This design was run with modified .lib files in place of the original ASAP7 PDK's. Gate delays, capacitances and power were changed (see the excerpt below), so these are not the results of the original ASAP7. The PDK's .lef, .gds and wire RC files are unchanged.

<file path="config.mk">
export PLATFORM = asap7
export DESIGN_NAME = f1_reaction_ctrl_flat
export DESIGN_NICKNAME = d
export VERILOG_FILES = /design/src/rtl/f1_reaction_ctrl_pkg.sv /design/src/rtl/f1_reaction_ctrl_if.sv /design/src/rtl/f1_reaction_ctrl_lfsr.sv /design/src/rtl/f1_reaction_ctrl.sv /design/src/flat_wrapper.sv
export SDC_FILE = /design/constraint.sdc
export NUM_CORES = 1
export LEC_CHECK = 0
export BC_NLDM_LIB_FILES = /design/modified/asap7sc7p5t_AO_RVT_FF_nldm_211120.lib /design/modified/asap7sc7p5t_INVBUF_RVT_FF_nldm_220122.lib /design/modified/asap7sc7p5t_OA_RVT_FF_nldm_211120.lib /design/modified/asap7sc7p5t_SIMPLE_RVT_FF_nldm_211120.lib /design/modified/asap7sc7p5t_SEQ_RVT_FF_nldm_220123.lib
export BUFFER_PORTS_ARGS = -buffer_cell BUFx2_ASAP7_75t_R
export CAP_MARGIN = 20
export CORE_ASPECT_RATIO = 0.8
export CORE_MARGIN = 1.2
export CORE_UTILIZATION = 45
export CORNER = BC
export DETAILED_ROUTE_END_ITERATION = 10
export SLEW_MARGIN = 10
export SYNTH_ARGS = -nofsm -noshare
export SYNTH_HDL_FRONTEND = slang
export SYNTH_SLANG_ARGS = --single-unit
</file>
<file path="constraint.sdc">
# times in ps, capacitances in fF
create_clock -name clk -period 416 [get_ports clk]
set_input_delay 20.8 -clock clk [delete_from_list [all_inputs] [get_ports clk]]
set_output_delay 20.8 -clock clk [all_outputs]
set_load 3 [all_outputs]
</file>
<file path="src/rtl/f1_reaction_ctrl_pkg.sv">
// Shared types for the F1 reaction-time controller: FSM state encoding and
// maximal-length LFSR tap masks, where bit k-1 set means tap k.
package f1_pkg;

  typedef enum logic [2:0] {
    ST_IDLE   = 3'd0,
    ST_COUNT  = 3'd1,
    ST_HOLD   = 3'd2,
    ST_TIMING = 3'd3,
    ST_DONE   = 3'd4,
    ST_FAULT  = 3'd5
  } f1_state_e;

  localparam logic [15:0] TAPS_W4  = 16'h000C;
  localparam logic [15:0] TAPS_W5  = 16'h0014;
  localparam logic [15:0] TAPS_W6  = 16'h0030;
  localparam logic [15:0] TAPS_W7  = 16'h0060;
  localparam logic [15:0] TAPS_W8  = 16'h00B8;
  localparam logic [15:0] TAPS_W9  = 16'h0110;
  localparam logic [15:0] TAPS_W10 = 16'h0240;
  localparam logic [15:0] TAPS_W11 = 16'h0500;
  localparam logic [15:0] TAPS_W12 = 16'h0829;
  localparam logic [15:0] TAPS_W13 = 16'h100D;
  localparam logic [15:0] TAPS_W14 = 16'h2015;
  localparam logic [15:0] TAPS_W15 = 16'h6000;
  localparam logic [15:0] TAPS_W16 = 16'hD008;

  function automatic logic [15:0] lfsr_taps(input int w);
    case (w)
      4:       return TAPS_W4;
      5:       return TAPS_W5;
      6:       return TAPS_W6;
      7:       return TAPS_W7;
      8:       return TAPS_W8;
      9:       return TAPS_W9;
      10:      return TAPS_W10;
      11:      return TAPS_W11;
      12:      return TAPS_W12;
      13:      return TAPS_W13;
      14:      return TAPS_W14;
      15:      return TAPS_W15;
      default: return TAPS_W16;
    endcase
  endfunction

endpackage

</file>
<file path="src/rtl/f1_reaction_ctrl_if.sv">
// Player/light-side signal bundle of the reaction controller.
// best_ms exists only when F1_BEST_TIME_EN is defined.
interface f1_reaction_ctrl_if #(
  parameter int N_LIGHTS = 5,
  parameter int TIME_W   = 14
);
  logic                tick_ms;
  logic                trigger;
  logic [N_LIGHTS-1:0] lights;
  logic [TIME_W-1:0]   react_ms;
  logic                valid;
  logic                jump_start;
  logic                busy;
`ifdef F1_BEST_TIME_EN
  logic [TIME_W-1:0]   best_ms;

  modport master (output tick_ms, trigger,
                  input  lights, react_ms, valid, jump_start, busy, best_ms);
  modport slave  (input  tick_ms, trigger,
                  output lights, react_ms, valid, jump_start, busy, best_ms);
`else
  modport master (output tick_ms, trigger,
                  input  lights, react_ms, valid, jump_start, busy);
  modport slave  (input  tick_ms, trigger,
                  output lights, react_ms, valid, jump_start, busy);
`endif
endinterface

</file>
<file path="src/rtl/f1_reaction_ctrl_lfsr.sv">
// Fibonacci LFSR (shift left, feedback into bit 0), seeded with 1 so the
// all-zero lock-up state is never reached.
module lfsr_n
  import f1_pkg::*;
#(
  parameter int WIDTH = 14
) (
  input  logic             clk,
  input  logic             rst,
  input  logic             en,
  output logic [WIDTH-1:0] prbs
);

  localparam logic [15:0] TAPS16 = lfsr_taps(WIDTH);

  logic [WIDTH-1:0] prbs_q, prbs_d;

  always_comb begin
    prbs_d = prbs_q;
    if (en) prbs_d = {prbs_q[WIDTH-2:0], ^(prbs_q & TAPS16[WIDTH-1:0])};
  end

  always_ff @(posedge clk or posedge rst) begin
    if (rst) prbs_q <= WIDTH'(1);
    else     prbs_q <= prbs_d;
  end

  assign prbs = prbs_q;

endmodule

</file>
<file path="src/rtl/f1_reaction_ctrl.sv">
// F1 start-light reaction timer: lights come on one per STEP_MS, go out after
// a random LFSR delay, then the press latency is measured. Best-time tracking
// is compiled in with F1_BEST_TIME_EN.
module f1_reaction_ctrl
  import f1_pkg::*;
#(
  parameter int N_LIGHTS = 5,
  parameter int STEP_MS  = 500,
  parameter int LFSR_W   = 14,
  parameter int TIME_W   = 14
) (
  input  logic               clk,
  input  logic               rst,
  f1_reaction_ctrl_if.slave  bus
);

  localparam logic [2:0] S_IDLE   = ST_IDLE;
  localparam logic [2:0] S_COUNT  = ST_COUNT;
  localparam logic [2:0] S_HOLD   = ST_HOLD;
  localparam logic [2:0] S_TIMING = ST_TIMING;
  localparam logic [2:0] S_DONE   = ST_DONE;
  localparam logic [2:0] S_FAULT  = ST_FAULT;

  logic [2:0]          state_q, state_d;
  logic                trig_q;
  logic [15:0]         step_q, step_d;
  logic [LFSR_W-1:0]   delay_q, delay_d;
  logic [TIME_W-1:0]   cnt_q, cnt_d;
  logic [N_LIGHTS-1:0] lights_q, lights_d;
  logic [TIME_W-1:0]   react_q, react_d;
  logic                valid_q, valid_d;
  logic                jump_q, jump_d;
  logic [LFSR_W-1:0]   lfsr_val;
  logic [N_LIGHTS-1:0] lit_next;
  logic                press;
`ifdef F1_BEST_TIME_EN
  logic [TIME_W-1:0]   best_q, best_d;
`endif

  lfsr_n #(.WIDTH(LFSR_W)) u_lfsr (
    .clk  (clk),
    .rst  (rst),
    .en   ((state_q == S_IDLE) & bus.tick_ms),
    .prbs (lfsr_val)
  );

  assign press    = bus.trigger & ~trig_q;
  // x | (x+1) sets the lowest clear bit
  assign lit_next = lights_q | (lights_q + N_LIGHTS'(1));

  always_comb begin
    state_d  = state_q;
    step_d   = step_q;
    delay_d  = delay_q;
    cnt_d    = cnt_q;
    lights_d = lights_q;
    react_d  = react_q;
    valid_d  = valid_q;
    jump_d   = jump_q;
`ifdef F1_BEST_TIME_EN
    best_d   = best_q;
`endif
    case (state_q)
      S_IDLE: begin
        lights_d = '0;
        if (press) begin
          state_d = S_COUNT;
          step_d  = '0;
        end
      end
      S_COUNT: begin
        if (press) begin
          state_d = S_FAULT;
          jump_d  = 1'b1;
        end else if (bus.tick_ms) begin
          if (step_q == 16'(STEP_MS - 1)) begin
            step_d   = '0;
            lights_d = lit_next;
            if (&lit_next) begin
              state_d = S_HOLD;
              delay_d = lfsr_val;
            end
          end else begin
            step_d = step_q + 16'd1;
          end
        end
      end
      S_HOLD: begin
        // a press on the expiry tick still counts as a jump start
        if (press) begin
          state_d = S_FAULT;
          jump_d  = 1'b1;
        end else if (bus.tick_ms) begin
          if (delay_q == LFSR_W'(1)) begin
            state_d  = S_TIMING;
            lights_d = '0;
            cnt_d    = '0;
          end else begin
            delay_d = delay_q - LFSR_W'(1);
          end
        end
      end
      S_TIMING: begin
        if (press) begin
          state_d = S_DONE;
          react_d = cnt_q;
          valid_d = 1'b1;
`ifdef F1_BEST_TIME_EN
          if (cnt_q < best_q) best_d = cnt_q;
`endif
        end else if (bus.tick_ms && !(&cnt_q)) begin
          cnt_d = cnt_q + TIME_W'(1);
        end
      end
      S_DONE, S_FAULT: begin
        if (press) begin
          state_d  = S_COUNT;
          step_d   = '0;
          lights_d = '0;
          valid_d  = 1'b0;
          jump_d   = 1'b0;
        end
      end
      default: state_d = S_IDLE;
    endcase
  end

  always_ff @(posedge clk or posedge rst) begin
    if (rst) begin
      state_q  <= S_IDLE;
      trig_q   <= 1'b0;
      step_q   <= '0;
      delay_q  <= '0;
      cnt_q    <= '0;
      lights_q <= '0;
      react_q  <= '0;
      valid_q  <= 1'b0;
      jump_q   <= 1'b0;
`ifdef F1_BEST_TIME_EN
      best_q   <= '1;
`endif
    end else begin
      state_q  <= state_d;
      trig_q   <= bus.trigger;
      step_q   <= step_d;
      delay_q  <= delay_d;
      cnt_q    <= cnt_d;
      lights_q <= lights_d;
      react_q  <= react_d;
      valid_q  <= valid_d;
      jump_q   <= jump_d;
`ifdef F1_BEST_TIME_EN
      best_q   <= best_d;
`endif
    end
  end

  assign bus.lights     = lights_q;
  assign bus.react_ms   = react_q;
  assign bus.valid      = valid_q;
  assign bus.jump_start = jump_q;
  assign bus.busy       = (state_q == S_COUNT) || (state_q == S_HOLD) ||
                          (state_q == S_TIMING);
`ifdef F1_BEST_TIME_EN
  assign bus.best_ms    = best_q;
`endif

endmodule
</file>
<file path="src/flat_wrapper.sv">
// flat-port wrapper written by rule: the top's interface ports become plain ports
module f1_reaction_ctrl_flat import f1_pkg::*;
#(
  parameter int N_LIGHTS = 5,
  parameter int STEP_MS  = 500,
  parameter int LFSR_W   = 14,
  parameter int TIME_W   = 14
)
  (clk, rst, bus_tick_ms, bus_trigger, bus_lights, bus_react_ms, bus_valid, bus_jump_start, bus_busy);
  f1_reaction_ctrl_if #(.N_LIGHTS(N_LIGHTS), .TIME_W(TIME_W)) bus_i ();
  input  logic clk;
  input  logic rst;
  input wire logic [$bits(bus_i.tick_ms)-1:0] bus_tick_ms;
  input wire logic [$bits(bus_i.trigger)-1:0] bus_trigger;
  output wire logic [$bits(bus_i.lights)-1:0] bus_lights;
  output wire logic [$bits(bus_i.react_ms)-1:0] bus_react_ms;
  output wire logic [$bits(bus_i.valid)-1:0] bus_valid;
  output wire logic [$bits(bus_i.jump_start)-1:0] bus_jump_start;
  output wire logic [$bits(bus_i.busy)-1:0] bus_busy;
  assign bus_i.tick_ms = bus_tick_ms;
  assign bus_i.trigger = bus_trigger;
  assign bus_lights = bus_i.lights;
  assign bus_react_ms = bus_i.react_ms;
  assign bus_valid = bus_i.valid;
  assign bus_jump_start = bus_i.jump_start;
  assign bus_busy = bus_i.busy;
  f1_reaction_ctrl #(.N_LIGHTS(N_LIGHTS), .STEP_MS(STEP_MS), .LFSR_W(LFSR_W), .TIME_W(TIME_W)) u_core (.clk(clk), .rst(rst), .bus(bus_i));
endmodule
</file>
<file path="asap7_excerpts/config.mk">
# From asap7/config.mk (excerpt)
# The design's config.mk overrides what is set with ?=.
export DONT_USE_CELLS          = *x1p*_ASAP7* *xp*_ASAP7*
export DONT_USE_CELLS          += SDF* ICG*
export PLACE_DENSITY ?= 0.60
export MIN_ROUTING_LAYER       ?= M2
export MIN_CLK_ROUTING_LAYER   ?= M4
export MAX_ROUTING_LAYER       ?= M7
</file>
<file path="asap7_excerpts/tech.lef">
# From asap7/lef/asap7_tech_1x_201209.lef (excerpt)
LAYER M1
  TYPE ROUTING ;
  DIRECTION VERTICAL ;
  PITCH 0.036 ;
  WIDTH 0.018 ;
END M1
LAYER M2
  TYPE ROUTING ;
  DIRECTION HORIZONTAL ;
  WIDTH 0.018 ;
  PITCH 0.045 0.036 ;
END M2
LAYER M3
  TYPE ROUTING ;
  DIRECTION VERTICAL ;
  PITCH 0.036 ;
  WIDTH 0.018 ;
END M3
LAYER M4
  TYPE ROUTING ;
  DIRECTION HORIZONTAL ;
  PITCH 0.048 ;
  WIDTH 0.024 ;
END M4
LAYER M5
  TYPE ROUTING ;
  DIRECTION VERTICAL ;
  PITCH 0.048 ;
  WIDTH 0.024 ;
END M5
LAYER M6
  TYPE ROUTING ;
  DIRECTION HORIZONTAL ;
  PITCH 0.064 ;
  WIDTH 0.032 ;
END M6
LAYER M7
  TYPE ROUTING ;
  DIRECTION VERTICAL ;
  PITCH 0.064 ;
  WIDTH 0.032 ;
  TYPE ROUTING ;
  DIRECTION VERTICAL ;
END M7
# From asap7/lef/asap7sc7p5t_28_R_1x_220121a.lef (excerpt)
SITE asap7sc7p5t
  CLASS CORE ;
  SIZE 0.054 BY 0.270 ;
END asap7sc7p5t
</file>
<file path="asap7_excerpts/setRC.tcl">
# From asap7/setRC.tcl (excerpt)
# Resistance in kohm and capacitance in fF, per um of wire. Final timing uses extracted values instead.
set_layer_rc -layer M2 -resistance 4.62311E-02 -capacitance 1.84542E-01
set_layer_rc -layer M3 -resistance 3.63251E-02 -capacitance 1.53955E-01
set_layer_rc -layer M4 -resistance 2.03083E-02 -capacitance 1.89434E-01
set_layer_rc -layer M5 -resistance 1.93005E-02 -capacitance 1.71593E-01
set_layer_rc -layer M6 -resistance 1.18619E-02 -capacitance 1.76146E-01
set_layer_rc -layer M7 -resistance 1.25311E-02 -capacitance 1.47030E-01
set_wire_rc -signal -resistance 3.23151E-02 -capacitance 1.73323E-01
set_wire_rc -clock -resistance 5.13971E-02 -capacitance 1.44549E-01
</file>
<file path="asap7_excerpts/modified/cells.lib">
/* modified .lib: these are not the original PDK's values */
/* Excerpt of the modified library that the flow read. Cells: for some kinds of gate, the type with
   the most total area after synthesis of run 1. Some cells of the worst setup path after layout of
   run 1 are included. Some of that path's arcs have their delay table, with only the index points
   near the path's slews and loads. Further tables are examples, with their first few index points
   only. Units and nominal conditions, the same in each file, are given once. Other cells,
   attributes and tables are omitted. */
/* /design/modified/asap7sc7p5t_AO_RVT_FF_nldm_211120.lib (modified) */
library (asap7sc7p5t_AO_RVT_FF_nldm_211120) {
  delay_model : table_lookup;
  capacitive_load_unit (1,ff);
  leakage_power_unit : "1pW";
  time_unit : "1ps";
  voltage_unit : "1V";
  nom_voltage : 0.77;
  lu_table_template (delay_template_7x7_x1) {
    variable_1 : input_net_transition;
    variable_2 : total_output_net_capacitance;
  }
  cell (AO21x1_ASAP7_75t_R) {
    area : 0.08748;
    pin (Y) {
      direction : output;
      function : "(A1 * A2) + (B)";
      max_capacitance : 46.08;
      timing () {
        related_pin : "A1";
        timing_sense : positive_unate;
        timing_type : combinational;
        cell_fall (delay_template_7x7_x1) {
          index_1 ("20, 40, 80");
          index_2 ("1.44, 2.88");
          values ( \
            "31.2398, 36.9323", \
            "37.6266, 43.4825", \
            "46.8915, 52.6545" \
          );
        }
      }
    }
    pin (A1) {
      direction : input;
      capacitance : 0.837011;
    }
    pin (A2) {
      direction : input;
      capacitance : 0.856134;
    }
    pin (B) {
      direction : input;
      capacitance : 0.856525;
    }
  }
  cell (AOI21x1_ASAP7_75t_R) {
    area : 0.11664;
    leakage_power () {
      value : 66.2499;
    }
    pin (Y) {
      direction : output;
      function : "(!A1 * !B) + (!A2 * !B)";
      max_capacitance : 23.04;
    }
    pin (A1) {
      direction : input;
      capacitance : 1.67372;
    }
    pin (A2) {
      direction : input;
      capacitance : 1.47119;
    }
    pin (B) {
      direction : input;
      capacitance : 1.67619;
    }
  }
}
/* /design/modified/asap7sc7p5t_INVBUF_RVT_FF_nldm_220122.lib (modified) */
library (asap7sc7p5t_INVBUF_RVT_FF_nldm_211120) {
  lu_table_template (delay_template_7x7_x1) {
    variable_1 : input_net_transition;
    variable_2 : total_output_net_capacitance;
  }
  cell (BUFx2_ASAP7_75t_R) {
    area : 0.0729;
    leakage_power () {
      value : 66.1037;
    }
    pin (Y) {
      direction : output;
      function : "A";
      max_capacitance : 92.16;
      timing () {
        related_pin : "A";
        timing_sense : positive_unate;
        timing_type : combinational;
        cell_rise (delay_template_7x7_x1) {
          index_1 ("5, 10, 20");
          index_2 ("1.44, 2.88");
          values ( \
            "17.8379, 21.0527", \
            "19.9812, 23.1878", \
            "23.7797, 26.9663" \
          );
        }
      }
    }
    pin (A) {
      direction : input;
      capacitance : 0.663598;
    }
  }
  cell (INVx1_ASAP7_75t_R) {
    area : 0.04374;
    leakage_power () {
      value : 42.7272;
    }
    pin (Y) {
      direction : output;
      function : "!A";
      max_capacitance : 46.08;
      timing () {
        related_pin : "A";
        timing_sense : negative_unate;
        timing_type : combinational;
        cell_fall (delay_template_7x7_x1) {
          index_1 ("40, 80, 160");
          index_2 ("2.88, 5.76");
          values ( \
            "18.1335, 26.4324", \
            "23.3004, 34.5581", \
            "29.743, 44.4684" \
          );
        }
      }
    }
    pin (A) {
      direction : input;
      capacitance : 0.916179;
    }
  }
}
/* /design/modified/asap7sc7p5t_OA_RVT_FF_nldm_211120.lib (modified) */
library (asap7sc7p5t_OA_RVT_FF_nldm_211120) {
  lu_table_template (delay_template_7x7_x1) {
    variable_1 : input_net_transition;
    variable_2 : total_output_net_capacitance;
  }
  power_lut_template (power_template_7x7_x1) {
    variable_1 : input_transition_time;
    variable_2 : total_output_net_capacitance;
  }
  cell (OA21x2_ASAP7_75t_R) {
    area : 0.10206;
    leakage_power () {
      value : 179.957;
    }
    pin (Y) {
      direction : output;
      function : "(A1 * B) + (A2 * B)";
      max_capacitance : 92.16;
      timing () {
        related_pin : "A1";
        timing_sense : positive_unate;
        timing_type : combinational;
        cell_rise (delay_template_7x7_x1) {
          index_1 ("5, 10");
          index_2 ("1.44, 2.88, 5.76");
          values ( \
            "17.2003, 19.9833, 24.7503", \
            "18.8075, 21.5912, 26.3545" \
          );
        }
      }
      internal_power () {
        related_pin : "B";
        when : "(!A1 * A2)";
        rise_power (power_template_7x7_x1) {
          index_1 ("5, 10");
          index_2 ("1.44, 2.88");
          values ( \
            "0.216678, 0.226705", \
            "0.21079, 0.220152" \
          );
        }
      }
    }
    pin (A1) {
      direction : input;
      capacitance : 0.630724;
    }
    pin (A2) {
      direction : input;
      capacitance : 0.66146;
    }
    pin (B) {
      direction : input;
      capacitance : 0.649047;
    }
  }
}
/* /design/modified/asap7sc7p5t_SIMPLE_RVT_FF_nldm_211120.lib (modified) */
library (asap7sc7p5t_SIMPLE_RVT_FF_nldm_250407) {
  lu_table_template (delay_template_7x7) {
    variable_1 : input_net_transition;
    variable_2 : total_output_net_capacitance;
  }
  power_lut_template (power_template_7x7) {
    variable_1 : input_transition_time;
    variable_2 : total_output_net_capacitance;
  }
  cell (AND2x2_ASAP7_75t_R) {
    area : 0.08748;
    cell_leakage_power : 138.912;
    leakage_power () {
      value : 138.912;
    }
    pin (Y) {
      direction : output;
      function : "(A * B)";
      max_capacitance : 92.16;
      timing () {
        related_pin : "B";
        timing_sense : positive_unate;
        timing_type : combinational;
        cell_rise (delay_template_7x7) {
          index_1 ("10, 20, 40");
          index_2 ("1.44, 2.88");
          values ( \
            "27.6928, 32.0187", \
            "32.306, 36.6296", \
            "38.406, 42.817" \
          );
        }
      }
    }
    pin (A) {
      direction : input;
      capacitance : 0.576838;
    }
    pin (B) {
      direction : input;
      capacitance : 0.588551;
    }
  }
  cell (MAJx2_ASAP7_75t_R) {
    area : 0.13122;
    cell_leakage_power : 194.603;
    leakage_power () {
      value : 194.603;
    }
    pin (Y) {
      direction : output;
      function : "(A * B) + (A * C) + (B * C)";
      max_capacitance : 92.16;
      timing () {
        related_pin : "A";
        timing_sense : positive_unate;
        timing_type : combinational;
        cell_rise (delay_template_7x7) {
          index_1 ("5, 10, 20");
          index_2 ("1.44, 2.88, 5.76");
          values ( \
            "27.2957, 31.5187, 38.743", \
            "29.668, 33.8844, 41.0912", \
            "34.3607, 38.5647, 45.7546" \
          );
        }
      }
    }
    pin (A) {
      direction : input;
      capacitance : 0.851515;
    }
    pin (B) {
      direction : input;
      capacitance : 1.6134;
    }
    pin (C) {
      direction : input;
      capacitance : 1.38941;
    }
  }
  cell (NAND2x1_ASAP7_75t_R) {
    area : 0.08748;
    cell_leakage_power : 64.2601;
    leakage_power () {
      value : 64.2601;
    }
    pin (Y) {
      direction : output;
      function : "(!A) + (!B)";
      max_capacitance : 46.08;
      timing () {
        related_pin : "A";
        timing_sense : negative_unate;
        timing_type : combinational;
        cell_rise (delay_template_7x7) {
          index_1 ("5, 10");
          index_2 ("0.72, 1.44, 2.88");
          values ( \
            "13.416, 16.88, 23.6133", \
            "16.2516, 19.7362, 26.5154" \
          );
        }
      }
      internal_power () {
        related_pin : "B";
        rise_power (power_template_7x7) {
          index_1 ("5, 10, 20");
          index_2 ("0.72, 1.44, 2.88");
          values ( \
            "0.282301, 0.308647, 0.332752", \
            "0.257475, 0.280333, 0.306919", \
            "0.248699, 0.262373, 0.280718" \
          );
        }
      }
    }
    pin (A) {
      direction : input;
      capacitance : 1.06819;
    }
    pin (B) {
      direction : input;
      capacitance : 1.06974;
    }
  }
  cell (NOR2x1_ASAP7_75t_R) {
    area : 0.08748;
    cell_leakage_power : 59.176;
    leakage_power () {
      value : 59.176;
    }
    pin (Y) {
      direction : output;
      function : "(!A * !B)";
      max_capacitance : 46.08;
      timing () {
        related_pin : "A";
        timing_sense : negative_unate;
        timing_type : combinational;
        cell_rise (delay_template_7x7) {
          index_1 ("5, 10");
          index_2 ("0.72, 1.44, 2.88");
          values ( \
            "12.15, 15.5328, 22.1491", \
            "14.3325, 17.8232, 24.4726" \
          );
        }
      }
    }
    pin (A) {
      direction : input;
      capacitance : 1.41627;
    }
    pin (B) {
      direction : input;
      capacitance : 1.43545;
    }
  }
  cell (OR3x1_ASAP7_75t_R) {
    area : 0.08748;
    cell_leakage_power : 66.9822;
    leakage_power () {
      value : 66.9822;
    }
    pin (Y) {
      direction : output;
      function : "(A) + (B) + (C)";
      max_capacitance : 46.08;
    }
    pin (A) {
      direction : input;
      capacitance : 0.653695;
    }
    pin (B) {
      direction : input;
      capacitance : 0.613187;
    }
    pin (C) {
      direction : input;
      capacitance : 0.646268;
    }
  }
  cell (OR5x1_ASAP7_75t_R) {
    area : 0.11664;
    pin (Y) {
      direction : output;
      function : "(A) + (B) + (C) + (D) + (E)";
      max_capacitance : 46.08;
      timing () {
        related_pin : "D";
        timing_sense : positive_unate;
        timing_type : combinational;
        cell_fall (delay_template_7x7) {
          index_1 ("20, 40, 80, 160");
          index_2 ("0.72, 1.44, 2.88, 5.76");
          values ( \
            "48.723, 53.329, 60.7833, 73.1158", \
            "52.7685, 57.4164, 64.9119, 77.2557", \
            "58.3022, 63.094, 70.8677, 83.5342", \
            "67.2364, 72.2603, 80.3084, 93.2644" \
          );
        }
      }
    }
    pin (A) {
      direction : input;
      capacitance : 0.56734;
    }
    pin (B) {
      direction : input;
      capacitance : 0.522478;
    }
    pin (C) {
      direction : input;
      capacitance : 0.520474;
    }
    pin (D) {
      direction : input;
      capacitance : 0.52088;
    }
    pin (E) {
      direction : input;
      capacitance : 0.561649;
    }
  }
  cell (TIEHIx1_ASAP7_75t_R) {
    area : 0.04374;
    cell_leakage_power : 0.752416;
    leakage_power () {
      value : 0.752416;
    }
    pin (H) {
      direction : output;
      function : "1";
    }
  }
  cell (XOR2x2_ASAP7_75t_R) {
    area : 0.16038;
    cell_leakage_power : 141.948;
    leakage_power () {
      value : 141.948;
    }
    pin (Y) {
      direction : output;
      function : "(A * !B) + (!A * B)";
      max_capacitance : 92.16;
      timing () {
        related_pin : "B";
        timing_sense : non_unate;
        timing_type : combinational;
        cell_rise (delay_template_7x7) {
          index_1 ("10, 20, 40, 80");
          index_2 ("1.44, 2.88");
          values ( \
            "41.1352, 45.3888", \
            "45.9307, 50.1806", \
            "53.1054, 57.3363", \
            "63.5641, 67.8007" \
          );
        }
      }
    }
    pin (A) {
      direction : input;
      capacitance : 1.32445;
    }
    pin (B) {
      direction : input;
      capacitance : 1.43871;
    }
  }
}
/* /design/modified/asap7sc7p5t_SEQ_RVT_FF_nldm_220123.lib (modified) */
library (asap7sc7p5t_SEQ_RVT_FF_nldm_220123) {
  lu_table_template (delay_template_7x7) {
    variable_1 : input_net_transition;
    variable_2 : total_output_net_capacitance;
  }
  power_lut_template (passive_power_template_7x1) {
    variable_1 : input_transition_time;
  }
  cell (DFFASRHQNx1_ASAP7_75t_R) {
    area : 0.37908;
    leakage_power () {
      value : 289.82;
    }
    pin (QN) {
      direction : output;
      function : "IQN";
      max_capacitance : 46.08;
      timing () {
        related_pin : "CLK";
        timing_sense : non_unate;
        timing_type : rising_edge;
        cell_rise (delay_template_7x7) {
          index_1 ("20, 40");
          index_2 ("5.76, 11.52, 23.04");
          values ( \
            "63.8333, 81.3167, 113.878", \
            "67.9966, 85.4729, 118.054" \
          );
        }
      }
    }
    pin (CLK) {
      direction : input;
      capacitance : 0.538373;
      internal_power () {
        when : "(!D * !RESETN * !SETN * !QN)";
        rise_power (passive_power_template_7x1) {
          index_1 ("5, 10, 20");
          values ( \
            "0.431505, 0.425261, 0.419214" \
          );
        }
      }
    }
    pin (D) {
      direction : input;
      capacitance : 0.667069;
    }
    pin (RESETN) {
      direction : input;
      capacitance : 0.859113;
    }
    pin (SETN) {
      direction : input;
      capacitance : 1.24597;
    }
    ff (IQN,IQNN) {
      clear : "!SETN";
      clocked_on : "CLK";
      next_state : "!D";
      preset : "!RESETN";
    }
  }
}
</file>
Results with the modified .lib:
== After elaboration in Yosys (flattened, before gate mapping) ==
Cells that the tools add are included.

* Add/sub/neg operators: 4
* Equal/unequal tests: 26
* Muxes and demuxes: 41
* Bitwise gates (word level): 4
* Reduce and logical (&&, ||, !) cells: 25

{| class="wikitable"
|+ Operators with widths
! kind !! count
|-
| $mux W14 || 12
|-
| $mux W16 || 4
|-
| $pmux W14 S2 || 2
|-
| $mux W5 || 7
|-
| $pmux W16 S2 || 1
|-
| $mux W3 || 9
|-
| $pmux W5 S4 || 1
|-
| $add A16 B1 Y16 const B || 1
|-
| $eq A16 B9 Y1 const B || 1
|-
| $ne A2 B1 Y1 const B || 8
|-
| $reduce_and A8 Y1 || 2
|-
| $add A14 B1 Y14 const B || 1
|-
| $eq A14 B1 Y1 const B || 1
|-
| $reduce_and A14 Y1 || 1
|-
| $reduce_xor A14 Y1 || 1
|-
| $sub A14 B1 Y14 const B || 1
|-
| $ne A2 B2 Y1 const B || 6
|-
| $pmux W3 S4 || 1
|-
| $reduce_bool A2 Y1 || 5
|-
| $ne A3 B1 Y1 const B || 3
|-
| $reduce_and A7 Y1 || 1
|-
| $eq A3 B2 Y1 const B || 2
|-
| $eq A3 B3 Y1 const B || 2
|-
| $ne A3 B2 Y1 const B || 2
|-
| 19 further kinds || 25
|}

* Register bits after elaboration: 83
* Input bits: 4
* Output and inout port bits: 22
* Logic and storage cells: 110

== Logic depth before layout (Yosys ltp) ==
Gate-level depths: netlist of run 1.

* Word-level depth: 8
* Gate-level depth with buffers: 9
* Mapped depth without buffers: 6

== Hierarchy ==
Synthesis of run 1 repeated with hierarchy kept, for this count alone.

* Cells, all modules: 468
* Area total of the unflattened synthesis: 67.360 sq um

{| class="wikitable"
|+ Modules (own cells, without submodules)
! module !! instances !! cells each !! area each (sq um) !! seq. area each (sq um)
|-
| f1_reaction_ctrl || 1 || 405 || 57.970 || 26.157
|-
| lfsr_n || 1 || 63 || 9.390 || 5.307
|}

== Worst setup path after synthesis of run 1 ==
OpenSTA, ideal clock, no wires.

* Path kind: register to register
* From: reg u_core.trig_q
* To: reg u_core.step_q[8]
* Library setup time: 16.0 ps
* Arrival time: 328.6 ps
* Required time: 400.0 ps
* Slack: 71.5 ps
* Stages on the path, launching flop included: 8
* Path buffers: 1
* Clock period less this slack: 344.5 ps
* Path through: DFFASRHQNx1 AND2x2 OR4x1 AO211x2 BUFx3 OR4x1 XOR2x2 AND2x2

* Cells in the longest elaborated chain, start to end: 4
* Elaborated cells on any way between the ends: 5
* Classes of those cells: eq/ne (2); bitwise (2); reduce/logical (1)

{| class="wikitable"
|+ RTL lines
! what !! RTL line !! text
|-
| start: declaration || f1_reaction_ctrl.sv:25 || <nowiki>logic trig_q;</nowiki>
|-
| start signal: assignment || f1_reaction_ctrl.sv:144 || <nowiki>trig_q <= bus.trigger;</nowiki>
|-
| $not A1 Y1 (*) || f1_reaction_ctrl.sv:47 || <nowiki>assign press = bus.trigger & ~trig_q;</nowiki>
|-
| $and A1 B1 Y1 (*) || f1_reaction_ctrl.sv:47 ||
|-
| $ne A2 B1 Y1 (no source line) or $ne A2 B2 Y1 (tied branches) || - ||
|-
| $reduce_and A4 Y1 (no source line) (*) || - ||
|-
| end signal: assignment || f1_reaction_ctrl.sv:145 || <nowiki>step_q <= step_d;</nowiki>
|-
| end: declaration || f1_reaction_ctrl.sv:26 || <nowiki>logic [15:0] step_q, step_d;</nowiki>
|}

Mark *: on every way between the ends. The rest lies on a longest branch, timed or not.
A chain may end at the register's enable or synchronous reset.

== Worst setup path in the final report of run 1 ==
* From: reg u_core.state_q[0]
* To: reg u_core.step_q[9]

* Cells in the longest elaborated chain, start to end: 4
* Elaborated cells on any way between the ends: 11
* Classes of those cells: eq/ne (6); mux (1); reduce/logical (4)

{| class="wikitable"
|+ RTL lines
! what !! RTL line !! text
|-
| start: declaration || f1_reaction_ctrl.sv:24 || <nowiki>logic [2:0] state_q, state_d;</nowiki>
|-
| start signal: assignment || f1_reaction_ctrl.sv:143 || <nowiki>state_q <= state_d;</nowiki>
|-
| $eq A3 B3 Y1 or $logic_not A3 Y1 (tied branches) || f1_reaction_ctrl.sv:63 || <nowiki>case (state_q)</nowiki>
|-
| $reduce_or A3 Y1 (no source line) || - ||
|-
| $ne A2 B1 Y1 (no source line) or $reduce_bool A2 Y1 (tied branches) || - ||
|-
| $reduce_and A4 Y1 (no source line) || - ||
|}

Several ways; a longest one is shown, not always the timed one.

== Cells and area after synthesis of run 1, for the excerpt's cell types ==
{| class="wikitable"
|+ Cells by type
! library cell !! count !! area of all instances (sq um)
|-
| DFFASRHQNx1 || 83 || 31.464
|-
| OA21x2 || 42 || 4.287
|-
| NAND2x1 || 37 || 3.237
|-
| AOI21x1 || 22 || 2.566
|-
| AND2x2 || 28 || 2.449
|-
| INVx1 || 47 || 2.056
|-
| OR3x1 || 23 || 2.012
|-
| XOR2x2 || 11 || 1.764
|-
| AO21x1 || 19 || 1.662
|-
| BUFx2 || 14 || 1.021
|-
| NOR2x1 || 8 || 0.700
|-
| OR5x1 || 4 || 0.467
|-
| MAJx2 || 1 || 0.131
|-
| TIEHIx1 || 1 || 0.044
|-
| other types (31) || 128 || 15.367
|-
| all cells || 468 || 69.226
|}

== Worst setup path after layout of run 1, arc by arc ==
Loads are pin plus wire capacitance. Wire resistance can move a delay away from a plain table lookup.

* Path kind: register to register
* Launch clock arrival: 69.7 ps

{| class="wikitable"
|+ Arc by arc
! library cell !! arc !! edges !! wire delay to the input (ps) !! input transition (ps) !! load capacitance (fF) !! arc delay (ps) !! output arrival (ps)
|-
| DFFASRHQNx1 || CLK to QN || rise to rise || 0.0 || 25.2 || 14.24 || 88.7 || 158.4
|-
| INVx1 || A to Y || rise to fall || 2.6 || 102.5 || 4.73 || 32.7 || 193.8
|-
| AO21x1 || A1 to Y || fall to fall || 0.4 || 46.1 || 2.38 || 42.7 || 236.9
|-
| AO211x2 || A2 to Y || fall to fall || 0.3 || 24.8 || 15.79 || 57.9 || 295.1
|-
| OR5x1 || D to Y || fall to fall || 2.9 || 70.0 || 1.49 || 61.9 || 359.8
|-
| XOR2x2 || B to Y || fall to rise || 0.1 || 23.7 || 0.62 || 44.8 || 404.8
|-
| AND2x2 || B to Y || rise to rise || 0.0 || 10.9 || 0.72 || 26.0 || 430.7
|}

* Arrival time: 430.8 ps
* Required time: 472.1 ps
* Slack: 41.3 ps

Results with the modified .lib:
==> summary.md, run 1 <==
| Metric | Value |
|---|---|
| Largest area contributor in the netlist | `DFFASRHQNx1` |
| Area growth from synthesis to layout | `12.9%` |
| Critical Path RT | `472 ps` |
| Top post-synthesis cells by area | `DFFASRHQNx1, OA21x2, NAND2x1` |
| Placed insts | `642` |
| Drt initial violations | `110` |
| Setup Skew | `4.85 ps` |
| Synth warn | `1` |
| Hold Vio Cnt, Final | `0` |
| Slew Viols, Final | `0` |
| Critical path, cell by cell | `INVx1, AO21x1, AO211x2, OR5x1, XOR2x2, AND2x2` |
| Setup Viol. Count Final | `0` |
| Critical Path Start Type | `flip-flop` |
| Final-stage net count | `581` |
| Port Buffer Count | `25` |
| Status | `completed` |
| Synthesized area | `69.2 um2` |
| Routability cong. | `0.547` |
| Critical Path End Type | `flip-flop` |
| Min Clock Period, post-route | `375 ps` |
| M3 wire len | `557 um` |
| Average size of a mapped cell | `0.148 um2` |
| Routed WL | `1210 um` |
| First-pass GRT wire length | `2010 um` |
| Crit share post-route | `90.1%` |
| Die width | `16.3 um` |
| Via density | `6.99` |
| Max-cap viol count | `0` |
| WL per Instance | `1.83 um` |
| Post-DP HPWL | `851 um` |
| Clk slew on worst S/H paths | `27 ps` |
| Worst path arrival time | `431 ps` |
| CTS tree | `built` |
| IO Pins | `26` |
| ANT nets after route | `0` |
| Buf/Inv on CP | `1` |
| Clock Sinks | `83` |
| Static Leak | `48.1 nW` |
| Drc violations | `0` |
| Worst r2r src | `u_core.state_q[0]$_DFFE_PP0P_` |
| Top_reg_cell synth | `DFFASRHQNx1` |
| Total GRT Usage | `6.96%` |
| Via count | `4,626` |
| Peak Freq | `2670 MHz` |
| Worst-path cell with the longest stage delay | `DFFASRHQNx1` |
| Total congestion overflow | `0` |
| Setup TNS | `0 ps` |
| Hold Path Class | `in2async` |
| Slew Limit Headroom | `43.9%` |
| Post-synth top area share | `45.5%` |
| Vias in the first global route | `4,168` |
| Seq/Total Area, Yosys | `45.5%` |
| Root buf cell | `BUFx4` |
| Power, Total | `1.61 mW` |
| Worst-Margin Slew | `179 ps` |
| Initial core utilization | `46.4%` |
| #FFs+latches synth | `83` |
| R2R Setup Slk | `41 ps` |
| Number of diodes | `0` |
| Post-route setup slack | `41.3 ps` |
| M4 routed wirelength | `78 um` |
| Critical R2R Capture | `u_core.step_q[9]$_DFFE_PP0P_` |
| Most instantiated cells after synthesis | `DFFASRHQNx1, INVx1, OA21x2, NAND2x1, AND2x2` |
| Vert. Die Dim | `13.5 um` |
| Row count | `40` |
| Peak VDD IR | `5.01 mV` |
| Critical path class | `reg2reg` |
| Core Area | `149 um2` |
| Critical path's top delay family | `compound AO/OA/AOI/OAI gates` |
| Share of layout cells above drive strength 1 | `29.6%` |
| Final std cells w/o fill | `662` |
| Post-synth ARST share | `100%` |
| Pin count of the biggest net entering global routing | `53` |
| Detailed Routing Iterations Pass 1 | `3` |
| Count leader, synth | `DFFASRHQNx1` |
| Synth unique cells | `45` |
| Synthesized instance count | `468` |
| CTS buffer count | `9` |
| Die ar. | `220 um2` |
| Worst-path maximum fanout | `17` |
| Worst R2R Path Depth | `6` |
| RSZ-0062 raised after global routing | `no` |
| Critical path's largest stage delay | `89 ps` |
| Clock latency at the later pin of the worst-skew pair | `71 ps` |
| Wl on M2 | `557 um` |
| # resized after CTS | `0` |
| H-tree depth | `3` |
| Clock Tree Buf Depth | `2` |
| Power density over the cells | `20,600 nW/um2` |
| Pre-CTS WS | `49.6 ps` |
## through the flow
step / util (%) / hold WS, ps / instance area, um2
floorplan: - / 10.2 / 72.8
global placement: 50.8 / 33.1 / 75.8
detailed placement: 50.8 / 33.5 / 75.8
CTS: 52.4 / 8.71 / 78.2
global route: 52.4 / 7.98 / 78.2
finish: 52.4 / 6.30 / 78.2
## layout by cell type, fill, tap and decap left out, types with 5 or more instances in the layout
cell         instances
BUFx3                9
AOI21x1             22
AO21x1              19
OAI21x1             14
AND4x1              10
INVx1               46
OA21x2              42
NOR2x1               8
OA211x2              5
AND3x1              17
OR4x1               13
XOR2x2              11
BUFx2               31
NAND2x1             37
OAI22x1             12
OR3x1               23
TIEHIx1             83
AND2x2              28
DFFASRHQNx1         83
OR2x2                7
BUFx4                9
## flip-flops by register name, indices dropped and copies added (netlist names)
name and flops:
u_core.bus.lights 5, u_core.bus.react_ms 14, u_core.cnt_q 14, u_core.step_q 16
u_core.trig_q 1, u_core.bus.valid 1, u_core.bus.jump_start 1, u_core.state_q 3
u_core.u_lfsr.prbs 14, u_core.delay_q 14
## worst max-delay path by stage
stage,depth (start not counted),slack (ps),from,endpoint
final,6,41,u_core.state_q[0]$_DFFE_PP0P_,u_core.step_q[9]$_DFFE_PP0P_
after global placement,6,53,u_core.state_q[0]$_DFFE_PP0P_,u_core.step_q[9]$_DFFE_PP0P_
after floorplan,7,71,u_core.trig_q$_DFF_PP0_,u_core.step_q[8]$_DFFE_PP0P_
after global routing,6,34,u_core.state_q[0]$_DFFE_PP0P_,u_core.step_q[9]$_DFFE_PP0P_
after CTS,6,45,u_core.state_q[0]$_DFFE_PP0P_,u_core.step_q[9]$_DFFE_PP0P_
after detailed placement,6,50,u_core.state_q[0]$_DFFE_PP0P_,u_core.step_q[9]$_DFFE_PP0P_
## kinds of logic after synthesis
kind of cell | synth area share [%]
simple gates | 23.8
compound gates | 21.2
flops | 45.5
buf+inv | 6.04
xor+xnor | 3.24
fa+ha+maj | 0.190
other cells | 0.0632
## worst register-to-register path: stages, from the launching register on
cell and delay [ps]:
DFFASRHQNx1 89, INVx1 35, AO21x1 43, AO211x2 58
OR5x1 65, XOR2x2 45, AND2x2 26
## per-layer routing
layer / GRT usage [%] / part of all wire [%]
M7: 0 / 0
M6: 0 / 0
M5: 1.74 / 1.8
M4: 2.30 / 6.4
M3: 12.6 / 46
M2: 17.7 / 46
## final cells by class
| cell class | instances | area (um2) |
|---|---|---|
| clock buffers | 14 | 1.91 |
| clock inverters | 2 | 0.117 |
| fillers | 800 | 71.1 |
| inverters | 48 | 2.13 |
| multi-input cells | 313 | 33.5 |
| flip-flops and latches | 83 | 31.5 |
| well taps | 80 | 2.33 |
| tie cells | 83 | 3.63 |
| repair buffers | 39 | 3.05 |
## timing repair
| action | in CTS | in global routing |
|---|---|---|
| hold endpoints to repair | 52 | 0 |
| setup buffers | 0 | 0 |
| hold buffers | 4 | 0 |
## report_power, final
group	switching, mW	internal [mW]
Clock	0.110	0.135
Combinational	0.310	0.339
Sequential	0.157	0.560
Power figures use the tool's default switching activity.
==> inputs of run 2 (changes only) <==
CORE_MARGIN = unset   (was 1.2)
SYNTH_HIERARCHICAL = 1   (was unset)
SYNTH_MINIMUM_KEEP_SIZE = 0   (was unset)
Results with the modified .lib:
==> summary.md, run 2 <==
| Metric | Value |
|---|---|
| Setup TNS | `0 ps` |
| Seq/Total Area, Yosys | `46.7%` |
| Critical path class | `reg2reg` |
| Slew Viols, Final | `0` |
| Status | `completed` |
| RSZ-0062 raised after global routing | `no` |
| Post-DP HPWL | `832 um` |
| Buf/Inv on CP | `0` |
| Die ar. | `203 um2` |
| H-tree depth | `3` |
| Most frequent cells in the layout | `DFFASRHQNx1, TIEHIx1, INVx1, OA21x2, NAND2x1` |
| Crit path from | `u_core/cnt_q[0]$_DFFE_PP0P_` |
| CTS tree | `built` |
| Setup Skew | `4.75 ps` |
| Post-synth top area share | `46.7%` |
| Worst-path cell with the longest stage delay | `AND3x4` |
| Critical path's top delay family | `simple AND/OR/NAND/NOR gates` |
| Most instantiated cells after synthesis | `DFFASRHQNx1, INVx1, OA21x2, NAND2x1, AO21x1` |
| Top post-synthesis cells by area | `DFFASRHQNx1, OA21x2, NAND2x1` |
| Number of diodes | `0` |
| Pin count of the biggest net entering global routing | `70` |
| Min Clock Period, post-route | `393 ps` |
| R2R Setup Slk | `23 ps` |
| Critical path's largest stage delay | `63 ps` |
| Most used cell along the critical path | `OR5x1` |
| Drt initial violations | `131` |
| Register Area | `31.5 um2` |
| Power density over the cells | `19,800 nW/um2` |
| Area growth from synthesis to layout | `15.0%` |
| Synth warn | `34` |
| First-pass GRT wire length | `1970 um` |
| Root buf cell | `BUFx4` |
| Core Area | `147 um2` |
| Max reg flops | `16` |
| Worst r2r src | `u_core/cnt_q[0]$_DFFE_PP0P_` |
| Top reg by flops | `u_core/step_q` |
| IO Pins | `26` |
| Hold Vio Cnt, Final | `0` |
| Final-stage net count | `592` |
| Wl on M2 | `520 um` |
| Pre-CTS WS | `8.10 ps` |
| #FFs+latches synth | `83` |
| Worst path arrival time | `462 ps` |
| Peak Freq | `2540 MHz` |
| M3 wire len | `561 um` |
| Die width | `15.7 um` |
| WL per Instance | `1.77 um` |
| Top_reg_cell synth | `DFFASRHQNx1` |
| Routed WL | `1190 um` |
| Slew Limit Headroom | `60.2%` |
| Total congestion overflow | `0` |
| Setup Viol. Count Final | `0` |
| Clk slew on worst S/H paths | `26 ps` |
| Static Leak | `45.6 nW` |
| Clock Sinks | `83` |
| CTS buffer count | `9` |
| Row count | `40` |
| M4 routed wirelength | `91 um` |
| Count leader, synth | `DFFASRHQNx1` |
| Via density | `6.89` |
| Synthesized area | `67.4 um2` |
| ANT nets after route | `0` |
| Synthesized instance count | `468` |
| Post-synth ARST share | `100%` |
| Total GRT Usage | `7.50%` |
| Vias in the first global route | `4,055` |
| Largest area contributor in the netlist | `DFFASRHQNx1` |
| Initial core utilization | `45.8%` |
| Vert. Die Dim | `12.9 um` |
| Clock Tree Buf Depth | `2` |
| Port Buffer Count | `25` |
| Clock latency at the later pin of the worst-skew pair | `71 ps` |
| Average size of a mapped cell | `0.144 um2` |
| Hold Path Class | `in2async` |
| Critical Path RT | `485 ps` |
| Critical path, cell by cell | `OR4x1, OR5x1, OR5x1, AND3x4, AND5x1, OR3x2` |
| Via count | `4,627` |
| Filler Cell Count | `807` |
| Critical Path Start Type | `flip-flop` |
| Footprint of the multi-input gates | `31.4 um2` |
| Worst-path maximum fanout | `19` |
| Peak VDD IR | `4.75 mV` |
| Share of layout cells above drive strength 1 | `26.7%` |
| Max-cap viol count | `0` |
| Drc violations | `0` |
| Detailed Routing Iterations Pass 1 | `3` |
| Routability cong. | `0.538` |
| Synth unique cells | `40` |
| Post-route setup slack | `23.0 ps` |
| Critical Path End Type | `flip-flop` |
| Worst-Margin Slew | `127 ps` |
| Crit share post-route | `94.5%` |
run 2: changes by cell type in the layout (fill, tap and decap cells not counted), sizes merged, moves of 4 or more:
cell / previous run / this run
AOI21: 22 / 10
XOR2: 11 / 5
BUF: 53 / 63
AND3: 17 / 21
INV: 50 / 63
AO21: 21 / 35
AND2: 30 / 18
AO22: 2 / 7
OAI21: 14 / 19
AND5: 6 / 2
OR3: 26 / 15
OA21: 42 / 47
run 2: tightest hold or removal path: cells and delay by family:
family	cells	cell delay, ps
buf+inv	4	84
run 2: where the power goes:
group	internal [mW]	leakage [nW]	switching, mW
combinational	0.337	30.5	0.347
clock	0.0831	0.821	0.105
sequential	0.542	14.3	0.119
total	0.963	45.6	0.570
run 2: kinds of logic after synthesis:
| group | count (synthesis) | share of synthesized area (%) |
|---|---|---|
| AO/OA/AOI/OAI | 146 | 24.0 |
| XOR/XNOR | 8 | 1.97 |
| adder cells (fa/ha/maj) | 3 | 0.584 |
| buffers and inverters | 83 | 6.65 |
| flip-flops | 83 | 46.7 |
| other | 2 | 0.130 |
| AND/OR/NAND/NOR | 143 | 20.0 |
run 2: layer usage:
layer	global-route usage, %	share of wire (%)	up-vias
M7	0	0	-
M6	0	0	0
M5	1.79	1.6	0
M4	2.90	7.6	21
M3	13.8	47	174
M2	18.5	44	2661
M1	-	-	1771
run 2: area by class of cell:
class | instances | area share, %
clock buffers | 13 | 1.69
clock inverters | 2 | 0.151
inverters | 61 | 3.48
multi-input cells | 300 | 40.6
flip-flops and latches | 83 | 40.6
well taps | 80 | 3.01
tie cells | 83 | 4.69
repair buffers | 50 | 5.74
run 2: path summary, 6_finish.rpt:
kind	to	cells past startpoint
max	u_core/cnt_q[3]$_DFFE_PP0P_	6
min reg2reg	u_core/bus.valid$_DFFE_PP0P_	1
max reg2reg	u_core/cnt_q[3]$_DFFE_PP0P_	6
min in group clk	u_core/trig_q$_DFF_PP0_	4
max in group asynchronous	u_core/u_lfsr/prbs[0]$_DFFE_PP1P_	5
min	u_core/bus.react_ms[3]$_DFFE_PP0P_	4
run 2: through the flow:
stage / util [%] / std cells / total power [mW] / hold slack [ps] / cell area, um2
2_1_floorplan: - / 549 / 1.24 / 10.2 / 70.9
3_3_place_gp: 50.9 / 648 / 1.35 / 30.6 / 74.7
3_5_place_dp: 50.9 / 648 / 1.35 / 30.7 / 74.7
4_1_cts: 52.1 / 668 / 1.54 / 7.82 / 76.5
5_1_grt: 52.7 / 672 / 1.59 / 1.04 / 77.4
6_report: 52.7 / 672 / 1.53 / 4.31 / 77.4
run 2: repair_timing:
action | CTS | global route
gates resized for setup | 0 | 1
setup buffers | 0 | 1
hold endpoints to repair | 15 | 20
endpoints found under the setup margin | 0 | 10
hold buffers | 5 | 1
==> inputs of run 3 (changes only) <==
ABC_AREA = 1   (was unset)
CAP_MARGIN = 25   (was 20)
Results with the modified .lib:
==> summary.md, run 3 <==
| Metric | Value |
|---|---|
| Status | `completed` |
| Power density over the cells | `19,000 nW/um2` |
| Die ar. | `223 um2` |
| Commonest non-fill, non-tap cell in the layout | `INVx1` |
| Clock Tree Buf Depth | `2` |
| Min Clock Period, post-route | `392 ps` |
| Slew Limit Headroom | `61.6%` |
| Footprint of the multi-input gates | `36.2 um2` |
| Static Leak | `47.7 nW` |
| ANT nets after route | `0` |
| Clock Sinks | `83` |
| R2R Setup Slk | `24 ps` |
| Synth warn | `34` |
| Crit path from | `u_core/state_q[1]$_DFFE_PP0P_` |
| Critical path, cell by cell | `INVx1, NAND2x2, INVx3, OAI21x1, AO21x1, NOR2x2, BUFx3, NAND2x1, OAI21x1` |
| Critical path's largest stage delay | `73 ps` |
| Largest area contributor in the netlist | `DFFASRHQNx1` |
| Core Area | `164 um2` |
| # resized after CTS | `0` |
| Worst-path maximum fanout | `19` |
| Worst-path cell with the longest stage delay | `DFFASRHQNx1` |
| Total GRT Usage | `7.52%` |
| Register Area | `31.5 um2` |
| Peak VDD IR | `5.25 mV` |
| Synthesized instance count | `574` |
| Synthesized area | `75.2 um2` |
| Critical path's top delay family | `simple AND/OR/NAND/NOR gates` |
| Initial core utilization | `46.0%` |
| M3 wire len | `611 um` |
| Fin util | `52.1%` |
| #FFs+latches synth | `83` |
| Worst r2r src | `u_core/state_q[1]$_DFFE_PP0P_` |
| Worst path arrival time | `456 ps` |
| RSZ-0062 raised after global routing | `no` |
| Critical path class | `reg2reg` |
| Synth unique cells | `34` |
| Worst-Margin Slew | `123 ps` |
| Pin count of the biggest net entering global routing | `36` |
| Buf/Inv on CP | `3` |
| Critical Path RT | `480 ps` |
| Peak Freq | `2550 MHz` |
| Top reg by flops | `u_core/step_q` |
| Routed WL | `1280 um` |
| Via density | `6.34` |
| Port Buffer Count | `25` |
| Wl on M2 | `556 um` |
| Final-stage net count | `699` |
| Critical Path Start Type | `flip-flop` |
| Worst setup endpoint | `u_core/delay_q[11]$_DFFE_PP0P_` |
| Critical R2R Capture | `u_core/delay_q[11]$_DFFE_PP0P_` |
| Hold Vio Cnt, Final | `0` |
| Levels on crit path | `9` |
| First-pass GRT wire length | `2200 um` |
| Post-synth top area share | `41.8%` |
| Post-DP HPWL | `969 um` |
| IO Pins | `26` |
| Post-synth ARST share | `100%` |
| Most used cell along the critical path | `OAI21x1` |
| Detailed Routing Iterations Pass 1 | `3` |
| CTS tree | `built` |
| Area growth from synthesis to layout | `13.2%` |
| Vert. Die Dim | `13.6 um` |
| Total congestion overflow | `0` |
| Clk slew on worst S/H paths | `27 ps` |
| Die width | `16.5 um` |
| Top_reg_cell synth | `DFFASRHQNx1` |
| Critical Path End Type | `flip-flop` |
| Top post-synthesis cells by area | `DFFASRHQNx1, OAI21x1, NAND2x1` |
| Hold Path Class | `in2reg` |
| Most instantiated cells after synthesis | `INVx1, DFFASRHQNx1, OAI21x1, NAND2x1, AO21x1` |
| Worst R2R Path Depth | `9` |
| Share of layout cells above drive strength 1 | `18.0%` |
| Crit share post-route | `94.2%` |
| Slew Viols, Final | `0` |
| Setup Viol. Count Final | `0` |
| Filler Cell Count | `898` |
| Setup TNS | `0 ps` |
| Max reg flops | `16` |
| Drc violations | `0` |
| Root buf cell | `BUFx4` |
| WL per Instance | `1.63 um` |
| Number of diodes | `0` |
| CTS buffer count | `9` |
| Vias in the first global route | `4,759` |
| H-tree depth | `3` |
| M4 routed wirelength | `81 um` |
| Routability cong. | `0.558` |
| Average size of a mapped cell | `0.131 um2` |
| Seq/Total Area, Yosys | `41.8%` |
| Drt initial violations | `74` |
| Max-cap viol count | `0` |
| Count leader, synth | `INVx1` |
| Row count | `42` |
| Setup Skew | `4.36 ps` |
| Via count | `4,964` |
| Clock latency at the later pin of the worst-skew pair | `71 ps` |
| Most frequent cells in the layout | `INVx1, DFFASRHQNx1, TIEHIx1, OAI21x1, NAND2x1` |
==> run 3: changes by cell type after synthesis, sizes merged, moves of 12 or more <==
cell   previous run  this run
NOR2             10        44
INV              61       117
AO21             35        65
AND2             18         1
OAI21            19        82
AND4             13         1
NAND2            39        90
OA21             47        10
==> run 3: area by class of cell <==
cell class,count,area share (%)
multi-input cells,354,42.6
inverters,117,6.22
repair buffers,47,5.05
clock inverters,1,0.0685
clock buffers,14,1.99
tie cells,83,4.26
flip-flops and latches,83,37.0
well taps,84,2.88
==> run 3: worst min-delay path by stage <==
stage	from	endpoint	slack, ps	cells past startpoint
finish	bus_trigger	u_core/trig_q$_DFF_PP0_	6	4
floorplan	bus_trigger	u_core/trig_q$_DFF_PP0_	10	0
global placement	bus_trigger	u_core/trig_q$_DFF_PP0_	30	1
CTS	bus_trigger	u_core/trig_q$_DFF_PP0_	4	4
global route	bus_trigger	u_core/trig_q$_DFF_PP0_	3	4
detailed placement	bus_trigger	u_core/trig_q$_DFF_PP0_	30	1
==> run 3: where the power goes <==
part	switching (mW)	internal, mW	total, mW	leakage, nW
combinational	0.484	0.367	0.851	33.3
clock	0.105	0.112	0.217	1.06
sequential	0.105	0.445	0.550	13.4
==> run 3: cells by family (layout without fill, tap and decap cells) <==
kind of cell	count (synthesis)	count (layout)	share of synthesized area, %
AOI/OAI and AO/OA	169	169	24.0
xor gates and xnor gates	9	9	1.92
and+or+nand+nor	176	176	22.3
buffers and inverters	135	179	9.89
other	2	83	0.116
DFF	83	83	41.8
==> run 3: per-stage QoR <==
step / cells / cell area (um2) / total power, mW / setup WS [ps] / hold WS (ps)
floorplan: 655 / 78.7 / 1.32 / 62.2 / 10.2
global route: 783 / 85.1 / 1.68 / 15.2 / 2.73
finish: 783 / 85.1 / 1.62 / 24.0 / 6.43
detailed placement: 759 / 82.7 / 1.40 / 22.9 / 29.9
global placement: 757 / 81.9 / 1.40 / 30.6 / 29.7
CTS: 780 / 84.9 / 1.62 / 17.2 / 3.83
==> run 3: routing by layer <==
metal	vias to the layer above	global-route usage [%]	share of wire, %
M7	-	0	0
M6	0	0	0
M5	2	2.02	2.1
M4	26	2.35	6.3
M3	175	14.4	48
M2	2787	18.2	44
M1	1974	-	-
==> run 3: timing repair <==
action / CTS / global route
endpoints found under the hold margin: 34 / 0
setup endpoints to repair: 0 / 3
setup buffers: 0 / 3
hold buffers: 6 / 0
==> run 3: tightest hold or removal path: stages <==
cell and delay, ps:
BUFx2 15, BUFx2 18, BUFx2 19, BUFx2 21
